This design was run with a modified .lib file in place of the original IHP SG13G2 PDK's. Gate delays, capacitances and power were changed (see the excerpt below), so these are not the results of the original IHP SG13G2. The PDK's .lef, .gds and wire RC files are unchanged.

[config.mk]
export PLATFORM = ihp-sg13g2
export DESIGN_NAME = alu_exec_unit
export DESIGN_NICKNAME = d
export VERILOG_FILES = /design/src/rtl/alu_pkg.sv /design/src/rtl/alu_exec_unit.sv
export SDC_FILE = /design/constraint.sdc
export NUM_CORES = 1
export LEC_CHECK = 0
export BUFFER_PORTS_ARGS = -buffer_cell sg13g2_buf_2
export CAP_MARGIN = 15
export CORE_AREA = 25 25 95 98
export CTS_BUF_LIST = sg13g2_buf_8
export CTS_CLUSTER_SIZE = 7
export DETAILED_ROUTE_END_ITERATION = 12
export DIE_AREA = 0 0 120 123
export LIB_FILES = /design/modified/sg13g2_stdcell_typ_1p20V_25C.lib
export PLACE_DENSITY = 0.68
export SLEW_MARGIN = 20
export SYNTH_ARGS = -nofsm -noshare
export SYNTH_HDL_FRONTEND = slang
export SYNTH_SLANG_ARGS = --single-unit
export TNS_END_PERCENT = 10
[constraint.sdc]
create_clock -name clk -period 2.7 [get_ports clk]
set_input_delay 0.54 -clock clk [delete_from_list [all_inputs] [get_ports clk]]
set_output_delay 0.54 -clock clk [all_outputs]
set_load 0.01 [all_outputs]
[src/rtl/alu_pkg.sv]
// Shared definitions for the ALU execution unit and the operand/opcode controller feeding it.
package alu_pkg;

    localparam int ALU_WIDTH = 7;

    localparam logic OP_NOT = 1'b0;
    localparam logic OP_SHR = 1'b1;

    typedef enum logic [1:0] {
        IDLE  = 2'd0,
        SHIFT = 2'd1,
        DONE  = 2'd2
    } alu_state_e;

    function automatic logic state_is_busy(input alu_state_e s);
        return (s == SHIFT) || (s == DONE);
    endfunction

endpackage

[src/rtl/alu_exec_unit.sv]
// Multi-cycle NOT / logical shift-right unit with valid/ready on both sides.
// Optional zero/cout flag outputs are built only when ALU_FLAGS_EN is defined.
module alu_exec_unit
    import alu_pkg::*;
#(
    parameter int WIDTH = ALU_WIDTH
) (
    input  logic             clk,
    input  logic             reset,
    input  logic             in_valid,
    output logic             in_ready,
    input  logic [WIDTH-1:0] a,
    input  logic [WIDTH-1:0] b,
    input  logic             op,
    output logic             out_valid,
    input  logic             out_ready,
    output logic [WIDTH-1:0] result,
`ifdef ALU_FLAGS_EN
    output logic             zero,
    output logic             cout,
`endif
    output logic             busy
);

    localparam int               CNT_W    = $clog2(WIDTH + 1);
    localparam logic [WIDTH-1:0] WIDTH_B  = WIDTH'(WIDTH);
    localparam logic [CNT_W-1:0] CNT_MAX  = CNT_W'(WIDTH);
    localparam logic [CNT_W-1:0] CNT_ZERO = CNT_W'(1'b0);
    localparam logic [CNT_W-1:0] CNT_ONE  = CNT_W'(1'b1);

    alu_state_e       state_q, state_d;
    logic [WIDTH-1:0] work_q, work_d;
    logic [WIDTH-1:0] result_q, result_d;
    logic [CNT_W-1:0] cnt_q, cnt_d;
    logic             out_valid_q, out_valid_d;
    logic             busy_q, busy_d;
    logic [CNT_W-1:0] cnt_in_s;
    logic [WIDTH-1:0] shift_s;
    logic             accept_s;
    logic             load_s;

    assign in_ready = (state_q == IDLE);
    assign accept_s = in_valid && in_ready;
    // Saturate on the full-width amount; truncating first would alias large shifts.
    assign cnt_in_s = (b >= WIDTH_B) ? CNT_MAX : b[CNT_W-1:0];
    assign shift_s  = work_q >> 1;

    // State register.
    always_ff @(posedge clk or posedge reset) begin
        if (reset) begin
            state_q <= IDLE;
        end else begin
            state_q <= state_d;
        end
    end

    // Next-state logic; the accept edge performs the first shift, so SHR by n is n cycles.
    always_comb begin
        state_d = state_q;
        case (state_q)
            IDLE: begin
                if (!accept_s) begin
                    state_d = IDLE;
                end else if ((op == OP_NOT) || (cnt_in_s <= CNT_ONE)) begin
                    state_d = DONE;
                end else begin
                    state_d = SHIFT;
                end
            end
            SHIFT: begin
                if (cnt_q == CNT_ONE) begin
                    state_d = DONE;
                end else begin
                    state_d = SHIFT;
                end
            end
            DONE: begin
                if (out_ready) begin
                    state_d = IDLE;
                end else begin
                    state_d = DONE;
                end
            end
            default: state_d = IDLE;
        endcase
    end

    // Datapath and registered-output next values.
    always_comb begin
        work_d   = work_q;
        cnt_d    = cnt_q;
        load_s   = 1'b0;
        result_d = result_q;
        case (state_q)
            IDLE: begin
                if (!accept_s) begin
                    load_s = 1'b0;
                end else if (op == OP_NOT) begin
                    load_s   = 1'b1;
                    result_d = ~a;
                end else if (cnt_in_s == CNT_ZERO) begin
                    load_s   = 1'b1;
                    result_d = a;
                end else if (cnt_in_s == CNT_ONE) begin
                    load_s   = 1'b1;
                    result_d = a >> 1;
                end else begin
                    work_d = a >> 1;
                    cnt_d  = cnt_in_s - CNT_ONE;
                end
            end
            SHIFT: begin
                work_d = shift_s;
                cnt_d  = cnt_q - CNT_ONE;
                if (cnt_q == CNT_ONE) begin
                    load_s   = 1'b1;
                    result_d = shift_s;
                end else begin
                    load_s = 1'b0;
                end
            end
            DONE:    load_s = 1'b0;
            default: load_s = 1'b0;
        endcase
        out_valid_d = (state_d == DONE);
        busy_d      = state_is_busy(state_d);
    end

    // Datapath and output registers.
    always_ff @(posedge clk or posedge reset) begin
        if (reset) begin
            work_q      <= {WIDTH{1'b0}};
            cnt_q       <= CNT_ZERO;
            result_q    <= {WIDTH{1'b0}};
            out_valid_q <= 1'b0;
            busy_q      <= 1'b0;
        end else begin
            work_q      <= work_d;
            cnt_q       <= cnt_d;
            result_q    <= result_d;
            out_valid_q <= out_valid_d;
            busy_q      <= busy_d;
        end
    end

    assign out_valid = out_valid_q;
    assign result    = result_q;
    assign busy      = busy_q;

`ifdef ALU_FLAGS_EN
    logic last_bit_s;
    logic zero_q;
    logic cout_q;

    // Bit leaving the shifter on the edge that loads the result.
    always_comb begin
        if (state_q == SHIFT) begin
            last_bit_s = work_q[0];
        end else if ((op == OP_SHR) && (cnt_in_s != CNT_ZERO)) begin
            last_bit_s = a[0];
        end else begin
            last_bit_s = 1'b0;
        end
    end

    // Flags update only together with the result so they stay consistent with it.
    always_ff @(posedge clk or posedge reset) begin
        if (reset) begin
            zero_q <= 1'b0;
            cout_q <= 1'b0;
        end else if (load_s) begin
            zero_q <= (result_d == {WIDTH{1'b0}});
            cout_q <= last_bit_s;
        end else begin
            zero_q <= zero_q;
            cout_q <= cout_q;
        end
    end

    assign zero = zero_q;
    assign cout = cout_q;
`else
    logic unused_flag_src_s;
    assign unused_flag_src_s = work_q[0] ^ load_s;
`endif

endmodule

[ihp-sg13g2_excerpts/config.mk]
# From ihp-sg13g2/config.mk (excerpt)
# The design's config.mk overrides what is set with ?=.
export DONT_USE_CELLS += \
sg13g2_lgcp_1 \
sg13g2_sighold \
sg13g2_slgcp_1 \
sg13g2_dfrbp_2
export CORE_MARGIN ?= 17.5
export PLACE_DENSITY ?= 0.65
export MIN_ROUTING_LAYER    ?= Metal2
export MAX_ROUTING_LAYER    ?= Metal5
[ihp-sg13g2_excerpts/tech.lef]
# From ihp-sg13g2/lef/sg13g2_tech.lef (excerpt)
LAYER Metal1
  TYPE ROUTING ;
  DIRECTION HORIZONTAL ;
  PITCH 0.42 ;
  WIDTH 0.16 ;
END Metal1
LAYER Metal2
  TYPE ROUTING ;
  DIRECTION VERTICAL ;
  PITCH 0.48 ;
  WIDTH 0.20 ;
END Metal2
LAYER Metal3
  TYPE ROUTING ;
  DIRECTION HORIZONTAL ;
  PITCH 0.42 ;
  WIDTH 0.20 ;
END Metal3
LAYER Metal4
  TYPE ROUTING ;
  DIRECTION VERTICAL ;
  PITCH 0.48 ;
  WIDTH 0.20 ;
END Metal4
LAYER Metal5
  TYPE ROUTING ;
  DIRECTION HORIZONTAL ;
  PITCH 0.42 ;
  WIDTH 0.20 ;
END Metal5
# From ihp-sg13g2/lef/sg13g2_stdcell.lef (excerpt)
SITE CoreSite
  CLASS CORE ;
  SIZE 0.48 BY 3.78 ;
END CoreSite
[ihp-sg13g2_excerpts/setRC.tcl]
# From ihp-sg13g2/setRC.tcl (excerpt)
# kohm/um and pF/um, for estimates until the routed wires are extracted.
set_layer_rc -layer Metal2 -resistance 2.53519E-03 -capacitance 1.69121E-04
set_layer_rc -layer Metal3 -resistance 1.54329E-03 -capacitance 1.82832E-04
set_layer_rc -layer Metal4 -resistance 6.31424E-04 -capacitance 1.66454E-04
set_layer_rc -layer Metal5 -resistance 6.84051E-04 -capacitance 8.57431E-05
set_wire_rc -signal -resistance 2.07259E-03 -capacitance 1.73072E-04
set_wire_rc -clock -resistance 2.48603E-03 -capacitance 1.44812E-04
[ihp-sg13g2_excerpts/modified/cells.lib]
/* Modified .lib (not the original IHP SG13G2 values) */
/* An excerpt, not the whole library; the values are the modified ones that the flow read. Cells:
   for some kinds of gate, the type with the most instances after synthesis (run 1). It also covers
   part of the worst setup path after synthesis (run 1). Delay tables are given for some arcs of
   that path, cut to the rows and columns near its slews and loads. Where several tables fit an
   arc's edges, the slowest sets its delay; tables that set no delay on this path are left out.
   Further tables are examples, with their first few index points only. Everything else is left out.
   */
/* /design/modified/sg13g2_stdcell_typ_1p20V_25C.lib (modified) */
library (sg13g2_stdcell_typ_1p20V_25C) {
  delay_model : table_lookup;
  capacitive_load_unit (1,pf);
  leakage_power_unit : "1pW";
  time_unit : "1ns";
  voltage_unit : "1V";
  input_threshold_pct_fall : 50;
  input_threshold_pct_rise : 50;
  nom_voltage : 1.2;
  output_threshold_pct_fall : 50;
  output_threshold_pct_rise : 50;
  slew_lower_threshold_pct_fall : 20;
  slew_lower_threshold_pct_rise : 20;
  slew_upper_threshold_pct_fall : 80;
  slew_upper_threshold_pct_rise : 80;
  power_lut_template (POWER_7x7ds1) {
    variable_1 : input_transition_time;
    variable_2 : total_output_net_capacitance;
  }
  lu_table_template (TIMING_DELAY_7x7ds1) {
    variable_1 : input_net_transition;
    variable_2 : total_output_net_capacitance;
  }
  power_lut_template (passive_POWER_7x1ds1) {
    variable_1 : input_transition_time;
  }
  cell (sg13g2_a21o_1) {
    area : 12.7008;
    cell_leakage_power : 64.9014;
    pin (X) {
      direction : "output";
      function : "((A1*A2)+B1)";
      timing () {
        related_pin : "A1";
        timing_sense : positive_unate;
        timing_type : combinational;
        cell_rise (TIMING_DELAY_7x7ds1) {
          index_1 ("0.0186, 0.0966, 0.174");
          index_2 ("0.001, 0.0234, 0.039");
          values ( \
            "0.0767303, 0.143887, 0.185699", \
            "0.110811, 0.178086, 0.219878", \
            "0.134964, 0.203306, 0.24513" \
          );
        }
      }
    }
    pin (A1) {
      direction : "input";
      capacitance : 0.00195666;
      rise_capacitance : 0.00195119;
      fall_capacitance : 0.00196214;
    }
    pin (A2) {
      direction : "input";
      capacitance : 0.00202128;
      rise_capacitance : 0.002053;
      fall_capacitance : 0.00198956;
    }
    pin (B1) {
      direction : "input";
      capacitance : 0.00189477;
      rise_capacitance : 0.00194109;
      fall_capacitance : 0.00184846;
    }
  }
  cell (sg13g2_and2_1) {
    area : 9.072;
    cell_leakage_power : 55.044;
    pin (X) {
      direction : "output";
      function : "(A*B)";
      timing () {
        related_pin : "A";
        timing_sense : positive_unate;
        timing_type : combinational;
        cell_rise (TIMING_DELAY_7x7ds1) {
          index_1 ("0.0186, 0.0966, 0.174");
          index_2 ("0.001, 0.0234, 0.039");
          values ( \
            "0.0742532, 0.151292, 0.200239", \
            "0.110306, 0.188434, 0.237297", \
            "0.133964, 0.213018, 0.262134" \
          );
        }
      }
    }
    pin (A) {
      direction : "input";
      capacitance : 0.00239001;
      rise_capacitance : 0.00239171;
      fall_capacitance : 0.0023883;
    }
    pin (B) {
      direction : "input";
      capacitance : 0.00238395;
      rise_capacitance : 0.00243413;
      fall_capacitance : 0.00233378;
    }
  }
  cell (sg13g2_buf_4) {
    area : 14.5152;
    cell_leakage_power : 263.136;
    pin (X) {
      direction : "output";
      function : "A";
    }
    pin (A) {
      direction : "input";
      capacitance : 0.00377619;
      rise_capacitance : 0.00393638;
      fall_capacitance : 0.00361601;
    }
  }
  cell (sg13g2_buf_8) {
    area : 23.5872;
    pin (X) {
      direction : "output";
      function : "A";
      timing () {
        related_pin : "A";
        timing_sense : positive_unate;
        timing_type : combinational;
        cell_rise (TIMING_DELAY_7x7ds1) {
          index_1 ("0.0186, 0.0966");
          index_2 ("0.001, 0.1872, 0.312");
          values ( \
            "0.0625748, 0.144156, 0.193287", \
            "0.10492, 0.187818, 0.236783" \
          );
        }
      }
    }
    pin (A) {
      direction : "input";
      capacitance : 0.0087371;
      rise_capacitance : 0.00888303;
      fall_capacitance : 0.00859117;
    }
  }
  cell (sg13g2_dfrbpq_1) {
    area : 48.9888;
    cell_leakage_power : 255.258;
    pin (Q) {
      direction : "output";
      function : "IQ";
      timing () {
        related_pin : "CLK";
        timing_sense : non_unate;
        timing_type : rising_edge;
        cell_rise (TIMING_DELAY_7x7ds1) {
          index_1 ("0.0186, 0.0966");
          index_2 ("0.001, 0.0234");
          values ( \
            "0.153186, 0.217125", \
            "0.190005, 0.254508" \
          );
        }
      }
    }
    pin (CLK) {
      direction : "input";
      capacitance : 0.00207726;
      rise_capacitance : 0.00222701;
      fall_capacitance : 0.00190255;
      internal_power () {
        rise_power (passive_POWER_7x1ds1) {
          index_1 ("0.0186, 0.0966");
          values ( \
            "0.0177853, 0.0171634" \
          );
        }
      }
    }
    pin (D) {
      direction : "input";
      capacitance : 0.00106471;
      rise_capacitance : 0.00105715;
      fall_capacitance : 0.00107229;
    }
    pin (RESET_B) {
      direction : "input";
      capacitance : 0.00381499;
      rise_capacitance : 0.00382244;
      fall_capacitance : 0.00380879;
    }
    ff (IQ,IQN) {
      clear : "RESET_B'";
      clocked_on : "CLK";
      next_state : "D";
    }
  }
  cell (sg13g2_inv_1) {
    area : 5.4432;
    cell_leakage_power : 48.5125;
    pin (Y) {
      direction : "output";
      function : "!(A)";
      timing () {
        related_pin : "A";
        timing_sense : negative_unate;
        timing_type : combinational;
        cell_rise (TIMING_DELAY_7x7ds1) {
          index_1 ("0.0186, 0.0966, 0.174");
          index_2 ("0.001, 0.0234, 0.039");
          values ( \
            "0.0326979, 0.134986, 0.203738", \
            "0.0633351, 0.202533, 0.274024", \
            "0.0786403, 0.256038, 0.335867" \
          );
        }
      }
    }
    pin (A) {
      direction : "input";
      capacitance : 0.0030395;
      rise_capacitance : 0.00309435;
      fall_capacitance : 0.00298465;
    }
  }
  cell (sg13g2_mux2_1) {
    area : 18.144;
    cell_leakage_power : 128.096;
    pin (X) {
      direction : "output";
      function : "(!S*A0)+(S*A1)";
      timing () {
        related_pin : "A1";
        timing_sense : positive_unate;
        timing_type : combinational;
        cell_fall (TIMING_DELAY_7x7ds1) {
          index_1 ("0.0186, 0.0966");
          index_2 ("0.001, 0.0234, 0.039");
          values ( \
            "0.0940837, 0.166615, 0.203006", \
            "0.124815, 0.198304, 0.234885" \
          );
        }
      }
      internal_power () {
        related_pin : "S";
        rise_power (POWER_7x7ds1) {
          index_1 ("0.0186, 0.0966, 0.174");
          index_2 ("0.001, 0.0234, 0.039");
          values ( \
            "0.0143413, 0.0149426, 0.0149861", \
            "0.014197, 0.0147678, 0.0148601", \
            "0.0141477, 0.0146067, 0.014704" \
          );
        }
      }
    }
    pin (A0) {
      direction : "input";
      capacitance : 0.00219663;
      rise_capacitance : 0.00223018;
      fall_capacitance : 0.00216308;
    }
    pin (A1) {
      direction : "input";
      capacitance : 0.00227884;
      rise_capacitance : 0.00231225;
      fall_capacitance : 0.00224543;
    }
    pin (S) {
      direction : "input";
      capacitance : 0.00398974;
      rise_capacitance : 0.00402631;
      fall_capacitance : 0.00395318;
    }
  }
  cell (sg13g2_mux2_2) {
    area : 19.9584;
    pin (X) {
      direction : "output";
      function : "(!S*A0)+(S*A1)";
      timing () {
        related_pin : "S";
        timing_sense : negative_unate;
        timing_type : combinational;
        when : "(A0 * !A1)";
        cell_fall (TIMING_DELAY_7x7ds1) {
          index_1 ("0.0186, 0.0966");
          index_2 ("0.001, 0.0468");
          values ( \
            "0.155161, 0.231397", \
            "0.187517, 0.263998" \
          );
        }
      }
    }
    pin (A0) {
      direction : "input";
      capacitance : 0.00218994;
      rise_capacitance : 0.00222112;
      fall_capacitance : 0.00215875;
    }
    pin (A1) {
      direction : "input";
      capacitance : 0.00227146;
      rise_capacitance : 0.00230276;
      fall_capacitance : 0.00224017;
    }
    pin (S) {
      direction : "input";
      capacitance : 0.00398332;
      rise_capacitance : 0.00401999;
      fall_capacitance : 0.00394664;
    }
  }
  cell (sg13g2_nand2_1) {
    area : 7.2576;
    cell_leakage_power : 32.4982;
    pin (Y) {
      direction : "output";
      function : "!(A*B)";
      timing () {
        related_pin : "A";
        timing_sense : negative_unate;
        timing_type : combinational;
        cell_rise (TIMING_DELAY_7x7ds1) {
          index_1 ("0.0186, 0.0966, 0.174");
          index_2 ("0.001, 0.0234");
          values ( \
            "0.0352129, 0.134633", \
            "0.0677437, 0.200745", \
            "0.0839779, 0.253127" \
          );
        }
      }
    }
    pin (A) {
      direction : "input";
      capacitance : 0.00305909;
      rise_capacitance : 0.0031033;
      fall_capacitance : 0.00301487;
    }
    pin (B) {
      direction : "input";
      capacitance : 0.00315681;
      rise_capacitance : 0.00328179;
      fall_capacitance : 0.00303181;
    }
  }
  cell (sg13g2_nor2_1) {
    area : 7.2576;
    cell_leakage_power : 53.9003;
    pin (Y) {
      direction : "output";
      function : "!(A+B)";
      timing () {
        related_pin : "A";
        timing_sense : negative_unate;
        timing_type : combinational;
        cell_rise (TIMING_DELAY_7x7ds1) {
          index_1 ("0.0186, 0.0966");
          index_2 ("0.001, 0.0234, 0.039");
          values ( \
            "0.0465622, 0.191938, 0.291593", \
            "0.0728278, 0.226484, 0.326474" \
          );
        }
      }
    }
    pin (A) {
      direction : "input";
      capacitance : 0.00276702;
      rise_capacitance : 0.00274108;
      fall_capacitance : 0.00279295;
    }
    pin (B) {
      direction : "input";
      capacitance : 0.00265634;
      rise_capacitance : 0.00272342;
      fall_capacitance : 0.00258926;
    }
  }
  cell (sg13g2_o21ai_1) {
    area : 9.072;
    cell_leakage_power : 103.845;
    pin (Y) {
      direction : "output";
      function : "!((A1+A2)*B1)";
      timing () {
        related_pin : "A1";
        timing_sense : negative_unate;
        timing_type : combinational;
        cell_rise (TIMING_DELAY_7x7ds1) {
          index_1 ("0.0186, 0.0966");
          index_2 ("0.001, 0.0234, 0.039");
          values ( \
            "0.115636, 0.386875, 0.572602", \
            "0.164953, 0.442935, 0.629153" \
          );
        }
      }
      internal_power () {
        related_pin : "B1";
        rise_power (POWER_7x7ds1) {
          index_1 ("0.0186, 0.0966, 0.174");
          index_2 ("0.001, 0.0234, 0.039");
          values ( \
            "0.00246838, 0.00321691, 0.0032058", \
            "0.00224484, 0.0028729, 0.0029297", \
            "0.00246096, 0.00266206, 0.0028608" \
          );
        }
      }
    }
    pin (A1) {
      direction : "input";
      capacitance : 0.00316926;
      rise_capacitance : 0.00325633;
      fall_capacitance : 0.00308218;
    }
    pin (A2) {
      direction : "input";
      capacitance : 0.00314016;
      rise_capacitance : 0.00331589;
      fall_capacitance : 0.00296444;
    }
    pin (B1) {
      direction : "input";
      capacitance : 0.00301705;
      rise_capacitance : 0.00310164;
      fall_capacitance : 0.00293246;
    }
  }
  cell (sg13g2_or2_1) {
    area : 9.072;
    cell_leakage_power : 49.4048;
    pin (X) {
      direction : "output";
      function : "(A+B)";
      timing () {
        related_pin : "B";
        timing_sense : positive_unate;
        timing_type : combinational;
        cell_rise (TIMING_DELAY_7x7ds1) {
          index_1 ("0.0966, 0.174, 0.3294");
          index_2 ("0.001, 0.0234");
          values ( \
            "0.129547, 0.22903", \
            "0.161689, 0.262437", \
            "0.206133, 0.312086" \
          );
        }
      }
    }
    pin (A) {
      direction : "input";
      capacitance : 0.00209844;
      rise_capacitance : 0.00209041;
      fall_capacitance : 0.00210646;
    }
    pin (B) {
      direction : "input";
      capacitance : 0.00195255;
      rise_capacitance : 0.00199662;
      fall_capacitance : 0.00190848;
    }
  }
  cell (sg13g2_or4_1) {
    area : 14.5152;
    pin (X) {
      direction : "output";
      function : "(A+B+C+D)";
      timing () {
        related_pin : "A";
        timing_sense : positive_unate;
        timing_type : combinational;
        cell_fall (TIMING_DELAY_7x7ds1) {
          index_1 ("0.0186, 0.0966");
          index_2 ("0.001, 0.0234");
          values ( \
            "0.279487, 0.409938", \
            "0.318765, 0.449184" \
          );
        }
      }
    }
    pin (A) {
      direction : "input";
      capacitance : 0.00219967;
      rise_capacitance : 0.00221087;
      fall_capacitance : 0.00218848;
    }
    pin (B) {
      direction : "input";
      capacitance : 0.00212258;
      rise_capacitance : 0.00215241;
      fall_capacitance : 0.00209275;
    }
    pin (C) {
      direction : "input";
      capacitance : 0.00209473;
      rise_capacitance : 0.00213806;
      fall_capacitance : 0.00205141;
    }
    pin (D) {
      direction : "input";
      capacitance : 0.00202495;
      rise_capacitance : 0.00211358;
      fall_capacitance : 0.00193631;
    }
  }
  cell (sg13g2_xnor2_1) {
    area : 14.5152;
    cell_leakage_power : 122.703;
    pin (Y) {
      direction : "output";
      function : "!(A^B)";
      timing () {
        related_pin : "A";
        timing_sense : non_unate;
        timing_type : combinational;
        cell_rise (TIMING_DELAY_7x7ds1) {
          index_1 ("0.0186, 0.0966, 0.174");
          index_2 ("0.001, 0.0234");
          values ( \
            "0.0630995, 0.216241", \
            "0.0950478, 0.253556", \
            "0.114895, 0.285786" \
          );
        }
      }
    }
    pin (A) {
      direction : "input";
      capacitance : 0.00404769;
      rise_capacitance : 0.00407159;
      fall_capacitance : 0.00402379;
    }
    pin (B) {
      direction : "input";
      capacitance : 0.00366358;
      rise_capacitance : 0.00367892;
      fall_capacitance : 0.00364825;
    }
  }
}
The following results are with the modified .lib, not the original.
# Word level (Yosys, flattened, before mapping)
# Cells that the tools add are included.
# Widths: inputs -> output; s select.
dict set report totals {
  ff_bits 21
  latchBits 0
  ramBits 0
  mem_bits_ro 0
  inputBits 19
  wordCells 54
  memories 0
}
dict set report classes {
  n_addsub 2
  mul 0
  n_div 0
  order_cmp 2
  n_eq_ne 12
  n_shift 0
  n_mux 22
  bitwise 2
  n_reduce_logical 8
}
# op count
set op_table {}
lappend op_table {{$mux 7} 9}
lappend op_table {{$pmux 7 s2} 2}
lappend op_table {{$mux 3} 5}
lappend op_table {{$mux 2} 4}
lappend op_table {{$ge 7x3->1 const B} 1}
lappend op_table {{$not 7->7} 1}
lappend op_table {{$eq 3x1->1 const B} 2}
lappend op_table {{$ne 2x2->1 const B} 3}
lappend op_table {{$pmux 2 s3} 1}
lappend op_table {{$pmux 3 s2} 1}
lappend op_table {{$sub 3x1->3 const B} 2}
lappend op_table {{$reduce_and 5->1} 1}
lappend op_table {{$eq 2x1->1 const B} 2}
lappend op_table {{$eq 2x2->1 const B} 2}
lappend op_table {{$ne 2x1->1 const B} 2}
lappend op_table {{$ne 4x2->1 const B} 1}
lappend op_table {{$reduce_and 4->1} 1}
lappend op_table {{$le 3x1->1 const B} 1}
lappend op_table {{$logic_not 3->1} 1}
lappend op_table {{$logic_not 2->1} 1}
lappend op_table {{$logic_or 1x1->1} 2}
lappend op_table {{$reduce_bool 2->1} 1}
lappend op_table {{$logic_and 1x1->1} 1}
lappend op_table {{$not 1->1} 1}

# Logic depth before layout (Yosys ltp)
# Gate-level depths: netlist (run 1).
dict set report logic_depth {
  word_depth 9
  depth_mapped 7
  depth_no_buf 5
}

# Worst setup path after synthesis (run 1)
# OpenSTA, ideal clock, no wires.
dict set report synth_path {
  path_kind {input -> register}
  from {input port b[5]}
  to {register work_q[4]}
  setup_ns 0.119
  arrival_time_ns 1.761
  t_required_ns 2.581
  setup_slack_ns 0.820
  stages 7
  n_path_buf 2
  cell_sequence {or4_1 buf_4 o21ai_1 or2_1 buf_8 mux2_2 mux2_1}
}
dict set report synth_via {
  elab_chain_len 5
  elab_cells_between_ends 7
  classes_between {order compare: 1; eq/ne: 3; mux: 1; reduce/logical: 2}
}
# item line_no
set synth_rtl {}
lappend synth_rtl {{start, declared} alu_exec_unit.sv:13} ;# input logic [WIDTH-1:0] b,
lappend synth_rtl {{$ge 7x3->1 (*)} alu_exec_unit.sv:45} ;# assign cnt_in_s = (b >= WIDTH_B) ? CNT_MAX : b[CNT_W-1:0];
lappend synth_rtl {{$mux 3 (*)} alu_exec_unit.sv:45}
lappend synth_rtl {{$eq 3x1->1 or $logic_not 3->1 (tied branches)} {alu_exec_unit.sv:104, alu_exec_unit.sv:101}}
lappend synth_rtl {{$ne 2x2->1 (no line)} n/a}
lappend synth_rtl {{$reduce_and 5->1 (no line) (*)} n/a}
lappend synth_rtl {{end signal, assigned} alu_exec_unit.sv:132} ;# work_q <= {WIDTH{1'b0}};
lappend synth_rtl {{end signal, assigned} alu_exec_unit.sv:138} ;# work_q <= work_d;
lappend synth_rtl {{end, declared} alu_exec_unit.sv:32} ;# logic [WIDTH-1:0] work_q, work_d;
# Every way passes the cells marked *; elsewhere a longest branch is shown, timed or not.
# A chain may end at the register's enable or synchronous reset.

# Final worst setup path (run 1)
dict set report layout_path {
  from {input port b[5]}
  to {register result_q[1], in the netlist result[1]}
}
dict set report layout_via {
  elab_chain_len 7
  elab_cells_between_ends 10
  classes_between {order compare: 1; eq/ne: 2; mux: 5; reduce/logical: 2}
}
# item line_no
set layout_rtl {}
lappend layout_rtl {{$ge 7x3->1 (*)} alu_exec_unit.sv:45}
lappend layout_rtl {{$mux 3 (*)} alu_exec_unit.sv:45}
lappend layout_rtl {{$logic_not 3->1} alu_exec_unit.sv:101} ;# end else if (cnt_in_s == CNT_ZERO) begin
lappend layout_rtl {{$mux 7} alu_exec_unit.sv:101}
lappend layout_rtl {{$mux 7} alu_exec_unit.sv:98} ;# end else if (op == OP_NOT) begin
lappend layout_rtl {{$mux 7} alu_exec_unit.sv:96} ;# if (!accept_s) begin
lappend layout_rtl {{$pmux 7 s2} alu_exec_unit.sv:94} ;# case (state_q)
lappend layout_rtl {{end signal, assigned} alu_exec_unit.sv:134} ;# result_q <= {WIDTH{1'b0}};
lappend layout_rtl {{end signal, assigned} alu_exec_unit.sv:140} ;# result_q <= result_d;
lappend layout_rtl {{end, declared} alu_exec_unit.sv:33} ;# logic [WIDTH-1:0] result_q, result_d;
# Every way passes the cells marked *; elsewhere a longest branch is shown, timed or not. The select of a mux whose other input is x is not followed.

# Cells and area after synthesis (run 1), for the excerpt's cell types
# cell count total_area_um2
set synth_cell_usage {}
lappend synth_cell_usage {dfrbpq_1 18 881.8}
lappend synth_cell_usage {o21ai_1 14 127.0}
lappend synth_cell_usage {nor2_1 10 72.6}
lappend synth_cell_usage {mux2_1 9 163.3}
lappend synth_cell_usage {nand2_1 7 50.8}
lappend synth_cell_usage {inv_1 7 38.1}
lappend synth_cell_usage {a21o_1 5 63.5}
lappend synth_cell_usage {and2_1 4 36.3}
lappend synth_cell_usage {buf_4 3 43.5}
lappend synth_cell_usage {or2_1 3 27.2}
lappend synth_cell_usage {buf_8 2 47.2}
lappend synth_cell_usage {mux2_2 2 39.9}
lappend synth_cell_usage {or4_1 1 14.5}
lappend synth_cell_usage {xnor2_1 1 14.5}
lappend synth_cell_usage {{other types (13)} 41 419.0}
lappend synth_cell_usage {{all cells} 127 2039.3}

# Slew, load and delay along the worst setup path after synthesis (run 1)
# OpenSTA, ideal clock, no wires.
dict set report synth_path_start {
  path_kind {input -> register}
  port_arrival_ns 0.5400
}
# cell arc edge_in_out in_slew_ns load_pF cell_delay_ns
set synth_arcs {}
lappend synth_arcs {or4_1 {A to X} {fall to fall} 0.0000 0.0036 0.2854}
lappend synth_arcs {buf_4 {A to X} {fall to fall} 0.0660 0.0240 0.1134}
lappend synth_arcs {o21ai_1 {A1 to Y} {fall to rise} 0.0386 0.0102 0.2411}
lappend synth_arcs {or2_1 {B to X} {rise to rise} 0.2417 0.0089 0.2173}
lappend synth_arcs {buf_8 {A to X} {rise to rise} 0.0791 0.0166 0.1023}
lappend synth_arcs {mux2_2 {S to X} {rise to fall} 0.0276 0.0022 0.1610}
lappend synth_arcs {mux2_1 {A1 to X} {fall to fall} 0.0345 0.0011 0.1006}
dict set report synth_path_end {
  arrival_time_ns 1.7610
  t_required_ns 2.5814
  setup_slack_ns 0.8203
}

The following results are with the modified .lib, not the original.
==> reports/metrics.yaml, run 1 <==
outcome:
  status: "completed"
timing:
  period_share: 0.7066
  rsz0062_at_grt: "false"
  drv_slew: 0
  tightest_slew_ps: 307.0
  period_minus_slack_ps: 1908
  finalSetupViolations: 0
  clock.fmax_ghz: 0.5242
  fin_skew_ps: 1.987
  hold_violations: 0
  finalSetupTns_ps: 0
  drv_fanout: 0
  timing.slew.headroom: 0.8776
clock_network:
  cts_buffer_depth: 2
  numCtsBuffers: 5
  cts_resized: 0
  cts_setup_buffers: 0
  hold_buffers: 0
  cts.sinks: 18
  cts_root_buffer: "buf_8"
  htree_levels: 2
  cts_tree: "built"
  clock_latency_ps: 150
  clkSlewWorstSetupHoldPaths_ps: 30
power_and_ir_drop:
  swShare: 0.1702
  pwr-share-clk: 0.152
  power_density_nw_per_um2: 618.8
  power.leakage_uw: 0.1012
  p_int_uw: 1219
  pwr-share-comb: 0.242
  peakVddDrop_v: 0.002098
  netSwitchingPower_uw: 250.1
  seq_power_share: 0.606
placement:
  port_buffers: 28
  place_hpwl_um: 3402
  place_congestion: 0.5003
  dp.cells: 156
floorplanning:
  tapCellCount: 0
  die_y_um: 123
  pin_count: 29
  die_width_um: 120
  rows: 18
  core_area_um2: 4703
  start_util: 0.4336
  die-area_um2: 14760
routing:
  wl_um: 4097
  num_vias: 979
  wl_per_cell_um: 25.13
  drt_iter0_drc: 52
  drc: 0
  postRouteAntennaNets: 0
  via_per_inst: 6.006
  drtPass1Iterations: 4
finish:
  layout_commonest_cell: "buf_2"
  nets: 182
  final_cell_mix: "buf_2 (28), dfrbpq_1 (18), o21ai_1 (14)"
  diodes: 0
  multi_input_area_um2: 1014
  area_growth_pct: 16.46
  drive_gt1_frac: 0.2270
  stdcell_count: 163
  fillers: 283
  seqCellArea_um2: 881.8
synthesis:
  yosysWarnings: 1
  synth_fp_nets: 146
  ys_seq_area_frac: 0.4324
  synth_area_um2: 2039
  synth_cell_types: 27
  netlist_instances: 127
  avgSynthCellArea_um2: 16.06
  synth-seq-cells: 18
critical_path:
  cp.arrival_ps: 1950
  crit_fanout: 7
  crit_type: "input pin to register"
  endpoint_kind: "register"
  critPathLaunchType: "input pin"
  cp.required_ps: 2740
global_routing:
  grt_remaining_overflow: 0
  antenna_found_initial: 0
  grt_max_degree: 9
  gr-usage-all-layers: 0.04036
  grt_pass1_wl_um: 6638
  grt_pass1_vias: 1070
worst_hold_path:
  hp-class: "register to register"
job:
  cap_viol_max_count: 0
registers in the layout (all words and copies together) (netlist names):
signal and cells:
busy 1, state_q 1, result 7, out_valid 1
cnt_q 3, work_q 5
routing by layer:
metal	wire, µm	global-route usage	share of wire
Metal5	0	0	0
Metal4	29	0	0.0071
Metal3	1949	0.06883	0.48
Metal2	2118	0.09489	0.52
synthesized netlist by cell type:
| master | instances | share of area |
|---|---|---|
| buf_4 | 3 | 0.021 |
| nor4_1 | 2 | 0.011 |
| o21ai_1 | 14 | 0.062 |
| nand3_1 | 6 | 0.027 |
| and4_1 | 1 | 0.0071 |
| buf_8 | 2 | 0.023 |
| nand2_1 | 7 | 0.025 |
| nor2_1 | 10 | 0.036 |
| buf_1 | 2 | 0.0071 |
| inv_1 | 7 | 0.019 |
| nand2b_1 | 3 | 0.013 |
| or2_1 | 3 | 0.013 |
| a221oi_1 | 2 | 0.014 |
| a21o_1 | 5 | 0.031 |
| mux2_2 | 2 | 0.020 |
| dfrbpq_1 | 18 | 0.43 |
| nor2b_1 | 3 | 0.013 |
| or3_1 | 2 | 0.012 |
| and2_1 | 4 | 0.018 |
| nand3b_1 | 4 | 0.025 |
| or4_1 | 1 | 0.0071 |
| nor3_1 | 6 | 0.027 |
| xnor2_1 | 1 | 0.0071 |
| a21oi_1 | 5 | 0.022 |
| mux2_1 | 9 | 0.080 |
| a22oi_1 | 3 | 0.016 |
| or2_2 | 2 | 0.011 |
worst paths after layout:
| path | start | to | slack (ps) | depth (start not counted) |
|---|---|---|---|---|
| hold / removal | cnt_q[2] | cnt_q[2] | 300 | 2 |
| setup / recovery | b[5] | result[1] | 790 | 7 |
| min in group asynchronous | reset | result[2] | 710 | 2 |
| hold reg to reg | cnt_q[2] | cnt_q[2] | 300 | 2 |
| setup reg to reg | out_valid | result[1] | 1370 | 6 |
| max in group asynchronous | reset | work_q[1] | 1710 | 3 |
power by group through the flow:
stage                     Clock [µW]  Sequential, µW  Combinational (µW)
after floorplan                    0             897                 251
after global placement             0             895                 358
after detailed placement           0             897                 359
after CTS                        227             892                 361
after global routing             241             903                 394
final                            224             890                 356
final cells by class:
cell class,instances,share of cell area
Clock buffer,5,0.04966
Inverter,7,0.01604
Clock inverter,2,0.004584
Multi-Input combinational cell,95,0.4270
Timing Repair Buffer,36,0.1314
Sequential cell,18,0.3713
critical path, stage by stage:
cell     delay [ps]
buf_2            60
or4_1           320
o21ai_1         330
a22oi_1         260
buf_1           200
mux2_1          140
a21o_1          100
logic make-up (layout without fill, tap and decap cells):
family / after synthesis / in the layout / share of synthesized area
mux: 11 / 11 / 0.09965
compound gates: 29 / 29 / 0.1459
xor+xnor: 1 / 1 / 0.007118
flops: 18 / 18 / 0.4324
simple gates: 54 / 54 / 0.2447
buf+inv: 14 / 50 / 0.07029
per-stage QoR:
step	total power [µW]	cell area (µm²)	worst slack (ps)	util	hold slack [ps]
floorplan	1148	2039	820.3	-	273.4
global placement	1253	2246	699.6	0.4776	288.7
detailed placement	1256	2246	648.4	0.4776	287.6
CTS	1481	2375	807.7	0.5050	297.2
global route	1538	2375	658.5	0.5050	314.0
finish	1470	2375	792.3	0.5050	298.5
No activity file was read; power rests on OpenSTA's default activity.
==> inputs of run 2 (changes only) <==
==> constraint.sdc (replaced) <==
create_clock -name clk -period 1.8 [get_ports clk]
set_input_delay 0.36 -clock clk [delete_from_list [all_inputs] [get_ports clk]]
set_output_delay 0.36 -clock clk [all_outputs]
set_load 0.01 [all_outputs]
The following results are with the modified .lib, not the original.
==> run 2 against run 1 <==
Clock power grew 50%. Die area is the same. Cell count grew 1.8%. Utilization grew 0.46 points. Final area grew 0.92%. First-iteration DRC count grew 21%. Critical endpoint is now cnt_q[0]. Largest power group unchanged.
==> reports/metrics.yaml, run 2 (same netlist as run 1, synthesis figures left out) <==
clock_network:
  cts_setup_buffers: 0
  cts_root_buffer: "buf_8"
  clkSlewWorstSetupHoldPaths_ps: 30
  hold_buffers: 0
  numCtsBuffers: 5
  cts.sinks: 18
  cts_tree: "built"
  cts_buffer_depth: 2
  clock_latency_ps: 150
  cts_resized: 0
  htree_levels: 2
timing:
  drv_fanout: 0
  timing.final.ws_setup_ps: 220.9
  period_share: 0.8773
  finalSetupTns_ps: 0
  finalSetupViolations: 0
  timing.slew.headroom: 0.8818
  hold_violations: 0
  drv_slew: 0
  clock.fmax_ghz: 0.6333
  fin_skew_ps: 0.6250
  tightest_slew_ps: 296.4
  rsz0062_at_grt: "false"
  period_minus_slack_ps: 1579
critical_path:
  cp.required_ps: 1820
  cp_top_family: "simple AND/OR/NAND/NOR gates"
  endpoint_kind: "register"
  rrSetupSlack_ps: 460
  slowest_delay_ps: 320
  timing.critical_path.buf_inv: 1
  critPathLaunchType: "input pin"
  crit_chain: "buf_2 -> or4_1 -> o21ai_1 -> or2_1 -> or3_1 -> nand3b_1"
  crit_slowest_cell: "or4_1"
  cp.arrival_ps: 1600
  crit_fanout: 5
  crit_type: "input pin to register"
routing:
  postRouteAntennaNets: 0
  wl_per_cell_um: 24.90
  wl_um: 4134
  drt_iter0_drc: 63
  drc: 0
  drtPass1Iterations: 4
  via_per_inst: 5.916
  num_vias: 982
global_routing:
  antenna_found_initial: 0
  grt_pass1_wl_um: 6494
  grt_pass1_vias: 1064
  use_metal4: 0
  grt_remaining_overflow: 0
  grt_busiest_layer: "Metal2"
  grt_max_degree: 9
  grtUsagemetal3: 0.06735
  gr-usage-all-layers: 0.04050
  use_metal2: 0.09735
finish:
  final_cell_mix: "buf_2 (28), dfrbpq_1 (18), o21ai_1 (14)"
  largest_reg_flops: 7
  layout_commonest_cell: "buf_2"
  drive_gt1_frac: 0.2229
  diodes: 0
  nets: 185
  area_growth_pct: 17.53
power_and_ir_drop:
  swShare: 0.1716
  pwr-share-clk: 0.151
  peakVddDrop_v: 0.004514
  power_density_nw_per_um2: 922.5
  pwr-share-comb: 0.243
  p_int_uw: 1831
  power.leakage_uw: 0.1007
  netSwitchingPower_uw: 379.4
  seq_power_share: 0.605
job:
  cap_viol_max_count: 0
floorplanning:
  die_width_um: 120
  core_area_um2: 4703
  rows: 18
  start_util: 0.4336
  tapCellCount: 0
  die_y_um: 123
  pin_count: 29
  die-area_um2: 14760
worst_hold_path:
  hp-class: "register to register"
placement:
  port_buffers: 28
  post-place-ws_ps: 37.17
  place_hpwl_um: 3444
  place_congestion: 0.5014
outcome:
  status: "completed"
[run 2: cell count changes in the layout (fill, tap and decap cells not counted)]
cell   previous run  this run
buf_1             8        11
[run 2: path summary, 6_finish.rpt]
kind                           start   endpoint  cells after the start
setup / recovery                b[5]   cnt_q[0]                      6
hold / removal             result[5]  result[5]                      1
setup reg to reg           out_valid   cnt_q[0]                      5
hold reg to reg            result[5]  result[5]                      1
max in group asynchronous      reset  result[5]                      3
min in group asynchronous      reset       busy                      2
[run 2: power groups by stage]
| stage | sequential [µW] | combinational [µW] | clock, µW |
|---|---|---|---|
| 2_1_floorplan | 1350 | 376 | 0 |
| 3_3_place_gp | 1340 | 538 | 0 |
| 3_5_place_dp | 1350 | 546 | 0 |
| 4_1_cts | 1340 | 550 | 343 |
| 5_1_grt | 1360 | 599 | 361 |
| 6_report | 1340 | 538 | 335 |
[run 2: stage by stage]
stage / hold slack (ps) / instances / instance area [µm²] / power [µW] / utilization
floorplan: 273.4 / 127 / 2039 / 1722 / -
global placement: 289.1 / 159 / 2268 / 1882 / 0.4823
detailed placement: 294.6 / 159 / 2268 / 1892 / 0.4823
CTS: 302.7 / 166 / 2397 / 2234 / 0.5096
global route: 315.1 / 166 / 2397 / 2317 / 0.5096
finish: 297.5 / 166 / 2397 / 2211 / 0.5096
[run 2: worst reg2reg max path, delay by kind of cell (launching register included)]
family / cells / stage delay, ps
DFF: 1 / 210
and+or+nand+nor: 5 / 1000
[run 2: final cells by class]
class / instances / area (µm²)
Fill cell: 278 / 2306
Sequential cell: 18 / 881.8
Clock inverter: 2 / 10.89
Inverter: 7 / 38.10
Multi-Input combinational cell: 95 / 1014
Timing Repair Buffer: 39 / 333.9
Clock buffer: 5 / 117.9
[run 2: metal layers]
layer	vias up	wire length [µm]	part of all wire
Metal5	-	0	0
Metal4	0	55	0.013
Metal3	12	1955	0.47
Metal2	431	2123	0.51
Metal1	539	-	-
==> inputs of run 3 (changes only) <==
--- a/config.mk
+++ b/config.mk
@@ -5,15 +5,16 @@
 export SDC_FILE = /design/constraint.sdc
 export NUM_CORES = 1
 export LEC_CHECK = 0
+export ABC_AREA = 1
 export BUFFER_PORTS_ARGS = -buffer_cell sg13g2_buf_2
 export CAP_MARGIN = 15
-export CORE_AREA = 25 25 95 98
+export CORE_AREA = 18 18 88 91
 export CTS_BUF_LIST = sg13g2_buf_8
 export CTS_CLUSTER_SIZE = 7
 export DETAILED_ROUTE_END_ITERATION = 12
-export DIE_AREA = 0 0 120 123
+export DIE_AREA = 0 0 106 109
 export LIB_FILES = /design/modified/sg13g2_stdcell_typ_1p20V_25C.lib
-export PLACE_DENSITY = 0.68
+export PLACE_DENSITY = 0.69
 export SLEW_MARGIN = 20
 export SYNTH_ARGS = -nofsm -noshare
 export SYNTH_HDL_FRONTEND = slang
The following results are with the modified .lib, not the original.
==> run 3 against run 2 <==
Global-route usage up 1.2 points. Clock power rose by 2%. Non-clock buffer count fell by 3. Via count increased by 11%. Flip-flop and latch count did not move. Register-to-register slack got worse by 70 ps. Wire length is 1.6% lower. Critical endpoint is now result[4]. Highest routed layer unchanged.
==> reports/metrics.yaml, run 3 <==
timing:
  timing.final.ws_setup_ps: 264.4
  clock.fmax_ghz: 0.6512
  finalSetupTns_ps: 0
  finalSetupViolations: 0
  timing.slew.headroom: 0.8737
  drv_slew: 0
  drv_fanout: 0
  tightest_slew_ps: 316.6
  period_minus_slack_ps: 1536
  fin_skew_ps: 2.274
  period_share: 0.8531
  hold_violations: 0
  rsz0062_at_grt: "false"
critical_path:
  critPathLaunchType: "input pin"
  cpMostUsedCell: "nor2_2"
  endpoint_kind: "register"
  cp.required_ps: 1840
  cp.arrival_ps: 1580
  crit_slowest_cell: "buf_1"
  worstReg2RegEnd: "cnt_q[2]"
  worstSetupEndpoint: "result[4]"
  crit_fanout: 7
  r2r-start: "out_valid"
  startpoint: "b[4]"
  crit_type: "input pin to register"
  slowest_delay_ps: 170
  rrSetupSlack_ps: 390
  reg2regPathDepth: 8
  crit_chain: "buf_2 -> nor2_2 -> nand2_2 -> nor3_2 -> nor2_2 -> nor2_2 -> nor2_2 -> buf_1 -> nor2_1 -> a21oi_1 -> nor2_1 -> inv_1"
power_and_ir_drop:
  power_density_nw_per_um2: 914.2
  swShare: 0.1990
  pwr-share-comb: 0.259
  seq_power_share: 0.589
  p_int_uw: 1808
  pwr-share-clk: 0.152
  peakVddDrop_v: 0.004574
  power.leakage_uw: 0.1050
  fin_total_pwr_uw: 2257
  netSwitchingPower_uw: 449.3
floorplanning:
  start_util: 0.4138
  die_width_um: 106
  die_y_um: 109
  tapCellCount: 0
  die-area_um2: 11550
  rows: 19
  pin_count: 29
  core_area_um2: 4999
clock_network:
  cts_setup_buffers: 0
  cts_root_buffer: "buf_8"
  htree_levels: 2
  cts.sinks: 18
  hold_buffers: 0
  cts_buffer_depth: 2
  cts_tree: "built"
  clock_latency_ps: 150
  clkSlewWorstSetupHoldPaths_ps: 30
  cts_resized: 0
  numCtsBuffers: 5
synthesis:
  synth_fp_nets: 173
  synthFlopType: "dfrbpq_1"
  synthTopCellsByCount: "inv_1 (30), a21oi_1 (26), dfrbpq_1 (18)"
  synth-seq-cells: 18
  ys_seq_area_frac: 0.4263
  avgSynthCellArea_um2: 13.43
  synthMostInstantiatedCell: "inv_1"
  synth_cell_types: 23
  synth_area_um2: 2068
  synth_top_area_cell: "dfrbpq_1"
  synthTopCellsByArea: "dfrbpq_1 (43%), a21oi_1 (11%), inv_1 (7.9%), nor2_2 (6.3%), nand2_1 (6.0%)"
  synth_top_area_frac: 0.4263
  netlist_instances: 154
  yosysWarnings: 1
finish:
  fillers: 328
  largest_reg_flops: 7
  area_growth_pct: 19.39
  multi_input_area_um2: 961.6
  diodes: 0
  seqCellArea_um2: 881.8
  layout_commonest_cell: "inv_1"
  drive_gt1_frac: 0.2835
  nets: 213
  final_cell_mix: "inv_1 (32), buf_2 (28), a21oi_1 (26)"
global_routing:
  grt_max_degree: 9
  antenna_found_initial: 0
  grt_remaining_overflow: 0
  gr-usage-all-layers: 0.05238
  grt_pass1_vias: 1047
  grt_pass1_wl_um: 6660
worst_hold_path:
  min_delay_path_depth: 2
  hp-class: "register to register"
routing:
  via_per_inst: 5.598
  postRouteAntennaNets: 0
  drt_iter0_drc: 82
  wl_per_cell_um: 20.96
  drc: 0
  num_vias: 1086
  drtPass1Iterations: 4
  wl_um: 4066
placement:
  port_buffers: 28
  place_congestion: 0.4886
  place_hpwl_um: 3353
  post-place-ws_ps: 123.7
job:
  cap_viol_max_count: 0
outcome:
  status: "completed"
-- run 3: cell count changes after synthesis, moves of 4 or more --
cell,previous run,this run
nor2_1,10,16
nand2_1,7,17
o21ai_1,14,0
nor2_2,0,12
inv_1,7,30
a21o_1,5,0
a21oi_1,5,26
mux2_1,9,1
and2_1,4,0
-- run 3: metrics by stage --
stage                     instances  area, µm²  hold slack (ps)    util
final                           194       2469            309.1  0.4940
after global routing            194       2469            334.6  0.4940
after CTS                       194       2469            306.9  0.4940
after detailed placement        187       2341            293.2  0.4682
after global placement          187       2341            289.5  0.4682
after floorplan                 154       2068            284.5       -
-- run 3: power by group through the flow --
| stage | logic (µW) | registers [µW] | clock network (µW) |
|---|---|---|---|
| after floorplan | 380 | 1340 | 0 |
| after global placement | 580 | 1330 | 0 |
| after detailed placement | 589 | 1340 | 0 |
| after CTS | 593 | 1330 | 350 |
| after global routing | 660 | 1350 | 368 |
| final | 584 | 1330 | 343 |
-- run 3: cells by family after synthesis --
family	after synthesis	synth area share
flip-flops	18	0.4263
AND/OR/NAND/NOR	63	0.2754
multiplexers	1	0.008772
AO/OA/AOI/OAI	35	0.1737
buffers and inverters	36	0.1088
XOR/XNOR	1	0.007018
-- run 3: per-layer routing --
layer / global-route usage / vias up / wire length [µm] / share of wire
Metal5: 0 / - / 0 / 0
Metal4: 0 / 0 / 228 / 0.056
Metal3: 0.06791 / 40 / 1418 / 0.35
Metal2: 0.1504 / 463 / 2419 / 0.59
Metal1: - / 583 / - / -
-- run 3: area by class of cell --
| class | instances | area share |
|---|---|---|
| timing repair buffer | 36 | 0.1264 |
| inverter | 33 | 0.07494 |
| sequential | 18 | 0.3571 |
| clock inverter | 2 | 0.004409 |
| clock buffer | 5 | 0.04776 |
| multi-input combinational | 100 | 0.3894 |
-- run 3: worst min path at each step --
| stage | from | end |
|---|---|---|
| after global placement | result[6] | result[6] |
| final | result[5] | result[5] |
| after detailed placement | result[6] | result[6] |
| after CTS | result[6] | result[6] |
| after global routing | result[6] | result[6] |
| after floorplan | work_q[5] | work_q[5] |
-- run 3: critical path: cells and delay by family --
family                 cells  cell delay, ps
buffers and inverters      3             290
and+or+nand+nor            8             880
AOI/OAI and AO/OA          1              40
